`src/rtl/op_sequencer.sv`:
```
// Operation sequencer: accepts a command, gathers up to two multi-word
// operands, starts one of four execution units, waits for its completion
// (with abort after TIMEOUT cycles) and reports a single result strobe.
// Fetch and store commands act on a small local 4x64 register file.
module op_sequencer #(
  parameter int TIMEOUT = 255
) (
  input  logic        clk,
  input  logic        reset,
  input  logic        cmd_valid,
  output logic        cmd_ready,
  input  logic [2:0]  cmd_unit,
  input  logic [2:0]  cmd_op,
  input  logic [1:0]  cmd_size,
  input  logic        word_valid,
  output logic        word_ready,
  input  logic [15:0] word_data,
  output logic [3:0]  unit_start,
  output logic [2:0]  unit_op,
  output logic [63:0] opa,
  output logic [63:0] opb,
  input  logic [3:0]  unit_done,
  input  logic [63:0] unit_result,
  output logic        res_valid,
  output logic [63:0] res_data,
  output logic        res_sign,
  output logic        res_error,
  output logic        busy
);

  // Wide enough to hold TIMEOUT itself without wrapping.
  localparam int CW = $clog2(TIMEOUT + 2);

  typedef enum logic [2:0] {
    S_IDLE, S_LOAD_A, S_LOAD_B, S_ISSUE, S_WAIT, S_DONE
  } state_t;

  state_t        state_q, state_d;
  logic [2:0]    unit_q, unit_d;
  logic [2:0]    op_q, op_d;
  logic [1:0]    last_q, last_d;      // index of the final word (N-1)
  logic [1:0]    wcnt_q, wcnt_d;      // index of the next word to land
  logic [CW-1:0] cnt_q, cnt_d;        // cycles elapsed since ISSUE
  logic [63:0]   opa_q, opa_d;
  logic [63:0]   opb_q, opb_d;
  logic [63:0]   res_data_q, res_data_d;
  logic [3:0]    start_q, start_d;
  logic          res_valid_q, res_valid_d;
  logic          res_error_q, res_error_d;
  logic [63:0]   regs_q [4];
  logic [63:0]   regs_d [4];

  logic [63:0]   opa_ins, opb_ins;
  logic          unary;
  logic          last_word;
  logic [3:0]    sel_onehot;

  // Store, int_calc op 100 and int_log op 110 need only operand A.
  assign unary      = (unit_q == 3'b101) ||
                      (unit_q == 3'b001 && op_q == 3'b100) ||
                      (unit_q == 3'b011 && op_q == 3'b110);
  assign last_word  = (wcnt_q == last_q);
  assign sel_onehot = 4'b0001 << unit_q[1:0];

  // Operand values with the current word merged into its 16-bit lane.
  always_comb begin
    opa_ins = opa_q;
    opb_ins = opb_q;
    opa_ins[{wcnt_q, 4'b0000} +: 16] = word_data;
    opb_ins[{wcnt_q, 4'b0000} +: 16] = word_data;
  end

  // Next-state and next-output computation for the whole sequencer.
  always_comb begin
    state_d     = state_q;
    unit_d      = unit_q;
    op_d        = op_q;
    last_d      = last_q;
    wcnt_d      = wcnt_q;
    cnt_d       = cnt_q;
    opa_d       = opa_q;
    opb_d       = opb_q;
    res_data_d  = res_data_q;
    start_d     = 4'b0000;
    res_valid_d = 1'b0;
    res_error_d = 1'b0;
    regs_d      = regs_q;

    case (state_q)
      S_IDLE: begin
        if (cmd_valid) begin
          opa_d  = '0;
          opb_d  = '0;
          wcnt_d = '0;
          unit_d = cmd_unit;
          op_d   = cmd_op;
          case (cmd_size)
            2'b00:   last_d = 2'd0;
            2'b01:   last_d = 2'd1;
            default: last_d = 2'd3;
          endcase
          if (cmd_unit[2:1] == 2'b11 || cmd_size == 2'b11) begin
            state_d     = S_DONE;
            res_valid_d = 1'b1;
            res_error_d = 1'b1;
            res_data_d  = '0;
          end else if (cmd_unit == 3'b100) begin
            state_d     = S_DONE;
            res_valid_d = 1'b1;
            res_data_d  = regs_q[cmd_op[1:0]];
          end else begin
            state_d = S_LOAD_A;
          end
        end
      end
      S_LOAD_A: begin
        if (word_valid) begin
          opa_d  = opa_ins;
          wcnt_d = wcnt_q + 2'd1;
          if (last_word) begin
            wcnt_d = '0;
            if (unit_q == 3'b101) begin
              regs_d[op_q[1:0]] = opa_ins;
              state_d     = S_DONE;
              res_valid_d = 1'b1;
              res_data_d  = opa_ins;
            end else if (unary) begin
              state_d = S_ISSUE;
              start_d = sel_onehot;
              cnt_d   = '0;
            end else begin
              state_d = S_LOAD_B;
            end
          end
        end
      end
      S_LOAD_B: begin
        if (word_valid) begin
          opb_d  = opb_ins;
          wcnt_d = wcnt_q + 2'd1;
          if (last_word) begin
            wcnt_d  = '0;
            state_d = S_ISSUE;
            start_d = sel_onehot;
            cnt_d   = '0;
          end
        end
      end
      S_ISSUE: begin
        state_d = S_WAIT;
        cnt_d   = cnt_q + CW'(1);
      end
      S_WAIT: begin
        if (unit_done[unit_q[1:0]]) begin
          state_d     = S_DONE;
          res_valid_d = 1'b1;
          res_data_d  = unit_result;
        end else if (int'(cnt_q) + 1 >= TIMEOUT) begin
          state_d     = S_DONE;
          res_valid_d = 1'b1;
          res_error_d = 1'b1;
          res_data_d  = '0;
        end else begin
          cnt_d = cnt_q + CW'(1);
        end
      end
      S_DONE: begin
        state_d = S_IDLE;
      end
      default: begin
        state_d = S_IDLE;
      end
    endcase
  end

  // Sequencer state and registered outputs.
  always_ff @(posedge clk) begin
    if (reset) begin
      state_q     <= S_IDLE;
      unit_q      <= '0;
      op_q        <= '0;
      last_q      <= '0;
      wcnt_q      <= '0;
      cnt_q       <= '0;
      opa_q       <= '0;
      opb_q       <= '0;
      res_data_q  <= '0;
      start_q     <= '0;
      res_valid_q <= 1'b0;
      res_error_q <= 1'b0;
    end else begin
      state_q     <= state_d;
      unit_q      <= unit_d;
      op_q        <= op_d;
      last_q      <= last_d;
      wcnt_q      <= wcnt_d;
      cnt_q       <= cnt_d;
      opa_q       <= opa_d;
      opb_q       <= opb_d;
      res_data_q  <= res_data_d;
      start_q     <= start_d;
      res_valid_q <= res_valid_d;
      res_error_q <= res_error_d;
    end
  end

  for (genvar gi = 0; gi < 4; gi++) begin : g_regs
    // One register-file entry, cleared by reset, written only by store.
    always_ff @(posedge clk) begin
      if (reset) regs_q[gi] <= '0;
      else       regs_q[gi] <= regs_d[gi];
    end
  end

  assign cmd_ready  = (state_q == S_IDLE);
  assign word_ready = (state_q == S_LOAD_A) || (state_q == S_LOAD_B);
  assign busy       = (state_q != S_IDLE);
  assign unit_start = start_q;
  assign unit_op    = op_q;
  assign opa        = opa_q;
  assign opb        = opb_q;
  assign res_valid  = res_valid_q;
  assign res_error  = res_error_q;
  assign res_data   = res_data_q;
  assign res_sign   = res_data_q[63];

endmodule

```
`config.mk`:
```
export PLATFORM = ihp-sg13g2
export DESIGN_NAME = op_sequencer
export DESIGN_NICKNAME = d
export VERILOG_FILES = /design/src/rtl/op_sequencer.sv
export SDC_FILE = /design/constraint.sdc
export NUM_CORES = 1
export LEC_CHECK = 0
export ABC_CLOCK_PERIOD_IN_PS = 1900
export BUFFER_PORTS_ARGS = -buffer_cell sg13g2_buf_1
export CAP_MARGIN = 10
export CORE_MARGIN = 24
export CORE_UTILIZATION = 40
export DETAILED_ROUTE_END_ITERATION = 6
export SYNTH_ARGS = -nofsm -noshare
export SYNTH_HDL_FRONTEND = slang
export SYNTH_SLANG_ARGS = --single-unit
```
`constraint.sdc`:
```
create_clock -name clk -period 1.9 [get_ports clk]
set_input_delay 0.095 -clock clk [delete_from_list [all_inputs] [get_ports clk]]
set_output_delay 0.095 -clock clk [all_outputs]
set_load 0.03 [all_outputs]
```
== Word level (Yosys, flattened, before mapping) ==
Cells that the tools add are included.
Operators by class
  add/sub/neg operators: 4
  order comparisons: 5
  equality and inequality tests: 27
  shift-type cells: 3
  mux-type cells: 70
  bitwise gates (word level): 2
  reduce and logical (&&, ||, !) cells: 24
Operators with widths (count)
  $mux W64: 14
  $bwmux W256: 1
  $pmux W64 S2: 2
  $pmux W64 S3: 1
  $bmux W64 S2: 1
  $bwmux W64: 2
  $demux W64 S2: 1
  $mux W9: 8
  $shift A16 B8 Y64 const A: 1
  $shiftx A16 B8 Y64: 1
  $pmux W9 S4: 1
  $mux W3: 10
  $mux W4: 6
  $ne A2 B2 Y1 const B: 10
  $eq A3 B3 Y1 const B: 5
  $pmux W3 S5: 1
  $mux W1: 13
  $add A9 B1 Y10 const B: 1
  $ge A10 B8 Y1 const B: 1
  $add A9 B1 Y9 const B: 1
  $eq A3 B2 Y1 const B: 3
  $reduce_and A3 Y1: 3
  $reduce_and A9 Y1: 1
  $neg A6 Y8: 1
  31 further kinds: 46
Word-level totals
  flip-flop bits (word level): 476
  bits of input ports: 96
  output and inout port bits: 205
  word-level logic and storage cells: 151

== Longest topological paths before layout ==
Gate-level depths: netlist (run 1).
  word-level depth: 9
  mapped depth: 12
  gate-level depth less buffers: 6

== Least setup slack after synthesis (run 1) ==
OpenSTA, ideal clock, no wires.
  kind: reg-to-reg
  start point: register state_q[0]
  end point: register opa_q[54], in the netlist opa[54]
  library setup time: 126 ps
  arrival time: 1356 ps
  data required time: 1774 ps
  setup slack: 418 ps
  stages on the path, launching flop included: 12
  buffers on the path: 5
  clock period less this slack: 1482 ps
  cells stage by stage: dfrbpq_1 -> buf_8 -> buf_8 -> nor3_2 -> inv_2 -> nor2_1 -> buf_4 -> a21o_1 -> buf_8 -> buf_8 -> nand3_1 -> a21oi_1
Between the ends
  longest elaborated chain between the ends: 3
  elaborated cells on any way between the ends: 7
  classes of those cells: eq/ne: 3; mux: 1; reduce/logical: 3
Ends and longest elaborated chain
  from (decl): line 38  | state_t state_q, state_d;
  from (signal assigned): line 192  | state_q <= state_d;
  $logic_not A3 Y1 (*)
  via cmd_ready: line 11  | output logic cmd_ready,
  $ne A2 B2 Y1 (no line) or $reduce_bool A2 Y1 (tied branches)
  $reduce_and A3 Y1 (no line)
  to (signal assigned): line 198  | opa_q <= opa_d;
  to (decl): line 44  | logic [63:0] opa_q, opa_d;
Mark *: on every way through the listed nets, which the timed path passes. The rest lies on a longest branch.
A chain may end at the register's enable or synchronous reset.

== Worst setup path in the final report (run 1) ==
  start point: register wcnt_q[1]
  end point: register regs_q[110] (netlist bit)
Between the ends
  longest elaborated chain between the ends: 4
  elaborated cells on any way between the ends: 7
  classes of those cells: add/sub: 1; eq/ne: 1; shift: 2; mux: 2; reduce/logical: 1
Ends and longest elaborated chain
  from (decl): line 42  | logic [1:0] wcnt_q, wcnt_d;
  from (signal assigned): line 196  | wcnt_q <= wcnt_d;
  $neg A6 Y8: line 69  | opa_ins[{wcnt_q, 4'b0000} +: 16] = word_data;
  $shiftx A16 B8 Y64 or $shift A16 B8 Y64 (tied branches): line 69
  $bwmux W64: line 69
  $bwmux W256: line 123  | regs_d[op_q[1:0]] = opa_ins;
  to (signal, indexed assignment): line 211  | else regs_q[gi] <= regs_d[gi];
  to (decl): line 50  | logic [63:0] regs_q [4];
Parallel ways exist; a longest one is shown, timed or not.

==> reports/results.ini, run 1 <==
[run_status]
status = finished with violations
violations = max-fanout violations

[sta]
max-slew-margin-rel_pct = 80.3
hold_violations = 0
period_share_pct = 93.4
setup-tns-final_ns = 0
rsz0062_at_grt = false
min_period_ns = 1.77
drv_fanout = 1
finClkSkew_ns = 0.0130
tightest_slew_ns = 0.495
setup_viol = 0
clock.fmax_mhz = 563
slew_viol_final = 0

[detailed_routing]
dr.pass1.iters = 5
wirelength_um = 115000
dr_wl_metal3_um = 54800
drt_drc_violations_left = 0
dr_wl_metal4_um = 3300
vias = 20594
wl_metal2_um = 56800
antenna_left = 0
vias_per_cell = 5.85
first_iter_violations = 967
routedWlPerCell_um = 32.7

[clocking]
cts_root_buf = buf_16
clock_latency_ns = 0.34
cts_max_path_buffers = 3
cts_tree = done
clk_pin_slew_ns = 0.02
h-tree-depth = 4
numCtsBuffers = 77
cts_sinks = 476

[layout]
diodes = 0
final_cell_area_um2 = 54900
syn2layout_area_growth_pct = 18.6
fin_nets = 3612
final_layout_size_suffix_gt1_share_pct = 7.42

[synthesis]
synthMuxAreaShare_pct = 8.02
ys_dominant_reg_cell = dfrbpq_1
ys_types = 36
synth-simple-area-share_pct = 19.6
synth.avg_cell_area_um2 = 18.3
syn_area_um2 = 46300
synth-xor-area-share_pct = 0.125
ys_seq_area_share_pct = 50.4
yosys_warnings = 1
synth_cells = 2529
synth_commonest_cells = nand2_1 (666), dfrbpq_1 (476), a21oi_1 (344)
yosysMostFrequentCell = nand2_1
synth_top_area_cell = dfrbpq_1
synth_comb_area_leader = simple AND/OR/NAND/NOR gates
netlist_top_cells_area = dfrbpq_1 (50%), nand2_1 (10%), a21oi_1 (6.7%)
synth_top_area_share_pct = 50.4
ys_ff_latch = 476
synth_compound_area_share_pct = 10.4

[pwr]
peakVddDrop_mv = 19.3
power_leakage_nw = 3990
p_per_area_nw_per_um2 = 534

[die]
core_area_um2 = 114000
design.portCount = 301
die_area_um2 = 151000
die_w_um = 388
die_y_um = 388
tap_cells = 0
num_rows = 89
start_util_pct = 40.5

[setup_path]
critPathBufInv = 3
endpoint_kind = flip-flop
r2r_slack_ns = 0.13
cp_data_arrival_time_ns = 1.97
cp_max_fo = 8
crit_family = simple AND/OR/NAND/NOR gates
crit_top_cell = buf_1
worstPathCellList = xnor2_1, and3_1, nand3_1, buf_1, nor3_2, buf_8, buf_1, nand2_1, a21oi_1
slowest_stage = dfrbpq_1
required_ns = 2.09
worstSetupPathType = flip-flop to flip-flop
cp-start-kind = flip-flop
max_stage_delay_ns = 0.25

[placement]
placedInstanceArea_um2 = 50100
io_buffers = 300
gp_congestion = 0.574
hpwl_um = 89200

[global_route]
grt_pass1_wl_um = 166000
overflow = 0
grt_pass1_vias = 21062
grt_usage_pct = 9.77
antenna_found_initial = 0
grt_max_degree = 17

[run]
maxCapViolations = 0

[min_path]
hold_class = input port to flip-flop

layout by cell type (no fill, tap or decap), types with 11 or more instances in the layout:
cell,n
nor2_1,155
buf_4,21
mux2_1,68
a21oi_1,344
buf_16,82
dfrbpq_1,475
tiehi,476
dlygate4sd3_1,64
buf_1,581
and3_1,69
o21ai_1,11
mux4_1,65
buf_8,21
nand2_1,664
nor3_2,66
nand3_1,78
a22oi_1,136
nor3_1,14
buf_2,61
inv_1,17
cell families after synthesis:
logic type      count (synthesis)
other cells                     1
xor+xnor                        4
buf+inv                       336
flops                         476
mux                           133
compound gates                500
simple gates                 1079
registers in the layout, indices dropped and copies added (netlist names):
register	count
cnt_q	9
state_q	3
wcnt_q	2
unit_q	3
last_q	2
res_valid	1
unit_op	3
res_error	1
res_data	64
regs_q	256
opb	64
unit_start	4
opa	64
worst register-to-register path: cells and delay by family, from the launching register on:
kind | cells | stage delay [ns]
compound gates | 1 | 0.11
buf+inv | 3 | 0.51
xor+xnor | 1 | 0.16
flops | 1 | 0.25
simple gates | 4 | 0.60
repair_timing:
| item | in CTS | in global routing |
|---|---|---|
| endpoints found under the setup margin | 0 | 15 |
| hold buffers | 64 | 0 |
| hold endpoints to repair | 64 | 0 |
| setup buffers | 0 | 3 |
| resized for setup | 0 | 3 |
per-stage QoR:
step	setup slack [ns]	hold WS [ns]	std cells	power [mW]	util (%)
finish	0.125	0.0474	3519	29.3	48.0
global route	0.00127	0.00436	3519	30.3	48.0
CTS	0.0679	0.000277	3516	29.4	48.0
detailed placement	0.0944	0.284	3370	20.0	43.9
global placement	0.163	0.278	3369	20.0	43.8
floorplan	0.418	0.201	3004	19.2	-
final timing paths:
path                                  from                   endpoint  depth (start not counted)
setup / recovery    wcnt_q[1]$_SDFFE_PP0P_   regs_q[110]$_SDFFE_PP0P_                          9
hold / removal             unit_result[34]  res_data[34]$_SDFFE_PP0P_                          4
setup reg to reg    wcnt_q[1]$_SDFFE_PP0P_   regs_q[110]$_SDFFE_PP0P_                          9
hold reg to reg   regs_q[163]$_SDFFE_PP0P_   regs_q[163]$_SDFFE_PP0P_                          2
per-layer routing:
layer   track usage [%]  up-vias  share of wire, %
Metal1                -    10552                 -
Metal2             22.8     9569                49
Metal3             16.7      467                48
Metal4            0.109        6               2.9
Metal5                0        -             0.071
power by group:
part	total [mW]	switching, mW	internal, mW
sequential	14.6	0.230	14.4
combinational	5.33	3.50	1.83
clock	9.35	3.15	6.20
total	29.3	6.88	22.4
cell type report:
class,count,area (µm²)
repair buffers,749,6660
clock inverters,1,10.9
flip-flops and latches,476,23300
inverters,20,118
fillers,6625,59400
clock buffers,81,3670
tie cells,476,3450
multi-input cells,1716,17700
Power figures use the tool's default switching activity.
==> run 2, diff against run 1 <==
--- a/config.mk
+++ b/config.mk
@@ -5,6 +5,7 @@
 export SDC_FILE = /design/constraint.sdc
 export NUM_CORES = 1
 export LEC_CHECK = 0
+export ABC_AREA = 1
 export ABC_CLOCK_PERIOD_IN_PS = 1900
 export BUFFER_PORTS_ARGS = -buffer_cell sg13g2_buf_1
 export CAP_MARGIN = 10
==> reports/results.ini, run 2 <==
[clocking]
numCtsBuffers = 77
cts_root_buf = buf_16
clk_pin_slew_ns = 0.03
clock_latency_ns = 0.34
h-tree-depth = 4
cts_max_path_buffers = 3
cts_sinks = 476
cts_tree = done

[synthesis]
synth_cells = 3048
synth_commonest_cells = a21oi_1 (606), dfrbpq_1 (476), o21ai_1 (400)
syn_area_um2 = 44800
synth_top_area_cell = dfrbpq_1
ys_types = 30
synth.avg_cell_area_um2 = 14.7
ys_ff_latch = 476
ys_seq_area_share_pct = 52.1
synth_top_area_share_pct = 52.1
ys_dominant_reg_cell = dfrbpq_1
netlist_top_cells_area = dfrbpq_1 (52%), a21oi_1 (12%), o21ai_1 (8.1%)
yosysMostFrequentCell = a21oi_1
yosys_warnings = 1

[sta]
tightest_slew_ns = 0.393
drv_fanout = 1
max-slew-margin-rel_pct = 84.3
setup_slack_ns = 0.132
setup-tns-final_ns = 0
rsz0062_at_grt = false
slew_viol_final = 0
clock.fmax_mhz = 566
min_period_ns = 1.77
hold_violations = 0
period_share_pct = 93.0
setup_viol = 0
finClkSkew_ns = 0.0111
hold_slack_ns = 0.134

[setup_path]
worstSetupPathType = flip-flop to flip-flop
required_ns = 2.10
max_stage_delay_ns = 0.20
crit_top_cell = buf_4
worst_r2r_path_depth = 13
critPathBufInv = 7
endpoint_kind = flip-flop
crit_family = buffers and inverters
cp_num_cells = 13
cp_max_fo = 8
cp-start-kind = flip-flop
slowest_stage = dfrbpq_1
worstPathCellList = inv_1, nand3_1, buf_4, nor2_2, inv_2, nor2_2, nand2_1, buf_4, buf_4, buf_1, buf_1, o21ai_1, a21oi_1
cp_data_arrival_time_ns = 1.97

[layout]
largest_register_ffs = 256
syn2layout_area_growth_pct = 22.7
final_common_cell = buf_1
nFillCells = 6578
final_core_util_pct = 49.9
final_cell_mix = buf_1 (625), a21oi_1 (606), dfrbpq_1 (476), tiehi (476), o21ai_1 (400)
final_layout_size_suffix_gt1_share_pct = 4.94
top_register = regs_q
diodes = 0
fin_nets = 4162
final_cell_area_um2 = 54900
fin_cells = 4069

[global_route]
antenna_found_initial = 0
overflow = 0
grt_pass1_vias = 22903
grt_usage_pct = 10.4
grt_max_degree = 17
grt_pass1_wl_um = 173000

[run]
maxCapViolations = 0

[placement]
numPlacedInstances = 3971
io_buffers = 300
placedInstanceArea_um2 = 51100
hpwl_um = 95800
dp_slack_ns = 0.0251
gp_congestion = 0.578

[pwr]
peakVddDrop_mv = 8.58
power_leakage_nw = 3670
p_per_area_nw_per_um2 = 598
totalPowerFinal_mw = 32.8

[die]
core_area_um2 = 110000
die_area_um2 = 146000
start_util_pct = 40.7
die_y_um = 383
tap_cells = 0
design.portCount = 301
die_w_um = 383
num_rows = 87

[detailed_routing]
routedWlPerCell_um = 29.2
dr.pass1.iters = 5
first_iter_violations = 1164
vias = 22831
antenna_left = 0
wirelength_um = 119000
drt_drc_violations_left = 0
vias_per_cell = 5.61

[min_path]
holdPathStages = 6
hold_class = input port to flip-flop

[run_status]
violations = max-fanout violations
status = finished with violations

## run 2: cell types whose count changed after synthesis, moves of 66 or more
cell     delta
a22oi_1    -79
nor2_1    +181
nor3_2     -66
nand2_1   -355
inv_1     +360
nor2b_1    +74
buf_8     -105
and3_1     -68
o21ai_1   +389
a21oi_1   +262
mux2_1     -68
## run 2: worst paths after layout
path | startpoint | slack [ns] | endpoint
min reg2reg | regs_q[220]$_SDFFE_PP0P_ | 0.28 | regs_q[220]$_SDFFE_PP0P_
max reg2reg | state_q[2]$_SDFFE_PP0P_ | 0.13 | regs_q[124]$_SDFFE_PP0P_
max | state_q[2]$_SDFFE_PP0P_ | 0.13 | regs_q[124]$_SDFFE_PP0P_
min | unit_result[22] | 0.13 | res_data[22]$_SDFFE_PP0P_
## run 2: kinds of logic (layout without fill, tap and decap cells)
| group | count (synthesis) | count (layout) | share of synthesized area (%) |
|---|---|---|---|
| xor gates and xnor gates | 3 | 3 | 0.0972 |
| DFF | 476 | 476 | 52.1 |
| AOI/OAI and AO/OA | 1064 | 1064 | 21.8 |
| buffers and inverters | 640 | 1186 | 11.0 |
| other | 1 | 476 | 0.0162 |
| and+or+nand+nor | 864 | 864 | 15.1 |
## run 2: layout make-up
type,instances,area (µm²),area share (%)
flip-flops and latches,476,23300,42.5
clock inverters,1,10.9,0.0198
clock buffers,81,3670,6.69
inverters,386,2130,3.87
multi-input cells,1931,16600,30.1
tie cells,476,3450,6.29
repair buffers,718,5790,10.5
## run 2: worst reg2reg max path: cells and delay by family, from the launching register on
family                 cells  stage delay (ns)
buffers and inverters      7             0.84
and+or+nand+nor            4             0.42
DFF                        1             0.20
AOI/OAI and AO/OA          2             0.19
## run 2: routing by layer
| metal | wire length, µm | vias up | GRT usage (%) |
|---|---|---|---|
| Metal1 | - | 11897 | - |
| Metal2 | 57900 | 10372 | 23.6 |
| Metal3 | 56800 | 552 | 18.1 |
| Metal4 | 4010 | 10 | 0.199 |
| Metal5 | 122 | - | 0 |
## run 2: repair_timing
| action | 4_1_cts | 5_1_grt |
|---|---|---|
| setup endpoints to repair | 0 | 63 |
| hold buffers | 6 | 0 |
| hold endpoints to repair | 6 | 0 |
| setup buffers | 0 | 10 |
| resized for setup | 0 | 2 |
## run 2: report_power, final
| group | total [mW] | internal, mW | switching [mW] |
|---|---|---|---|
| Clock | 9.39 | 6.20 | 3.19 |
| Combinational | 7.63 | 2.13 | 5.50 |
| Sequential | 15.8 | 15.2 | 0.592 |
==> run 3, diff against run 2 <==
--- a/config.mk
+++ b/config.mk
@@ -7,11 +7,12 @@
 export LEC_CHECK = 0
 export ABC_AREA = 1
 export ABC_CLOCK_PERIOD_IN_PS = 1900
-export BUFFER_PORTS_ARGS = -buffer_cell sg13g2_buf_1
 export CAP_MARGIN = 10
 export CORE_MARGIN = 24
 export CORE_UTILIZATION = 40
 export DETAILED_ROUTE_END_ITERATION = 6
+export DONT_BUFFER_PORTS = 1
+export PLACE_DENSITY = 0.55
 export SYNTH_ARGS = -nofsm -noshare
 export SYNTH_HDL_FRONTEND = slang
 export SYNTH_SLANG_ARGS = --single-unit
==> reports/results.ini, run 3 (synthesized netlist as in run 2, its figures left out) <==
[run_status]
status = finished with violations
violations = negative hold slack, max-fanout violations

[sta]
hold_slack_ns = -0.122
clock.fmax_mhz = 586
drv_fanout = 1
rsz0062_at_grt = false
setup_viol = 0
setup-tns-final_ns = 0
period_share_pct = 89.8
max-slew-margin-rel_pct = 82.3
hold_violations = 125
min_period_ns = 1.71
slew_viol_final = 0
finClkSkew_ns = 0.0139
tightest_slew_ns = 0.444

[placement]
io_buffers = 0
hpwl_um = 92700
gp_congestion = 0.576

[layout]
largest_register_ffs = 256
diodes = 0
final_common_cell = a21oi_1
fin_nets = 3810
final_cell_mix = a21oi_1 (606), dfrbpq_1 (476), tiehi (476)
final_layout_size_suffix_gt1_share_pct = 5.17
syn2layout_area_growth_pct = 16.9
final_core_util_pct = 47.6
top_register = regs_q

[setup_path]
crit_path_end = res_data[26]$_SDFFE_PP0P_
cp_data_arrival_time_ns = 1.92
r2r-end = res_data[26]$_SDFFE_PP0P_
cp_max_fo = 7
worstSetupPathType = flip-flop to flip-flop
cp-start-kind = flip-flop
endpoint_kind = flip-flop
r2r_slack_ns = 0.19
r2r_start = wcnt_q[0]$_SDFFE_PP0P_
required_ns = 2.11
startpoint = wcnt_q[0]$_SDFFE_PP0P_
worst_r2r_path_depth = 9

[min_path]
hold_class = input port to flip-flop

[clocking]
numCtsBuffers = 77
cts_sinks = 476
cts_root_buf = buf_16
cts_max_path_buffers = 3
h-tree-depth = 4
clk_pin_slew_ns = 0.03
post-cts-setup-buffers = 0
cts_tree = done
clock_latency_ns = 0.34

[pwr]
p_per_area_nw_per_um2 = 613
peakVddDrop_mv = 10.7
power_leakage_nw = 3820
totalPowerFinal_mw = 32.1

[global_route]
grt_pass1_wl_um = 170000
grt_max_degree = 130
grt_usage_pct = 10.2
overflow = 0
antenna_found_initial = 0
grt_pass1_vias = 21951

[die]
num_rows = 87
start_util_pct = 40.7
die_w_um = 383
core_area_um2 = 110000
tap_cells = 0
die_area_um2 = 146000
design.portCount = 301
die_y_um = 383

[detailed_routing]
drt_drc_violations_left = 0
antenna_left = 0
wirelength_um = 116000
vias = 21832
dr.pass1.iters = 5
vias_per_cell = 5.87
routedWlPerCell_um = 31.3
first_iter_violations = 1133

[run]
maxCapViolations = 0

==> run 3: cell count changes in the layout (fill, tap and decap cells not counted), sizes merged <==
| cell | delta |
|---|---|
| buf | -354 |
| dlygate4sd3 | +2 |
==> run 3: metrics by stage <==
step	hold slack, ns	instance area [µm²]	std cells	setup WS [ns]
4_1_cts	0.00197	52400	3716	0.185
2_1_floorplan	0.195	48200	3523	0.441
3_3_place_gp	0.211	48500	3626	0.214
5_1_grt	0.0291	52400	3717	0.00964
6_report	-0.122	52400	3717	0.194
3_5_place_dp	0.222	48500	3626	0.199
==> run 3: repair_timing <==
item / 4_1_cts / 5_1_grt
endpoints found under the hold margin: 19 / 0
gates resized for setup: 0 / 1
setup endpoints to repair: 0 / 1
hold buffers: 8 / 0
==> run 3: report_power, final <==
part	total (mW)	internal [mW]	switching [mW]
Clock	9.39	6.20	3.19
Combinational	5.66	1.74	3.92
Sequential	17.1	15.2	1.83
Total	32.1	23.2	8.93
==> run 3: worst max-delay path, cell delays in order (launching register included) <==
cell and delay, ns:
dfrbpq_1 0.26, nand2_1 0.30, buf_1 0.15, nor2_1 0.26
a21oi_1 0.18, nor2_1 0.18, nor3_1 0.09, nand2_1 0.05
nand2_1 0.05, nor2_1 0.06
==> run 3: how the worst min path moves through the flow <==
| stage | start | endpoint | depth (start not counted) |
|---|---|---|---|
| finish | reset | regs_q[179]$_SDFFE_PP0P_ | 1 |
| detailed placement | cmd_unit[0] | unit_q[0]$_SDFFE_PP0P_ | 2 |
| floorplan | cmd_unit[0] | unit_q[0]$_SDFFE_PP0P_ | 2 |
| CTS | reset | regs_q[179]$_SDFFE_PP0P_ | 1 |
| global placement | cmd_unit[0] | unit_q[0]$_SDFFE_PP0P_ | 2 |
| global route | reset | regs_q[176]$_SDFFE_PP0P_ | 1 |
==> run 3: area by class of cell <==
class / count / area, µm²
fillers: 6645 / 57700
flip-flops and latches: 476 / 23300
repair buffers: 366 / 3230
clock inverters: 1 / 10.9
multi-input cells: 1931 / 16600
inverters: 386 / 2120
clock buffers: 81 / 3670
tie cells: 476 / 3450
==> run 3: routing by layer <==
metal   wire length (µm)  share of wire [%]  track usage (%)
Metal5                50              0.043                0
Metal4              3510                3.0            0.171
Metal3             56700                 49             17.9
Metal2             56100                 48             23.2
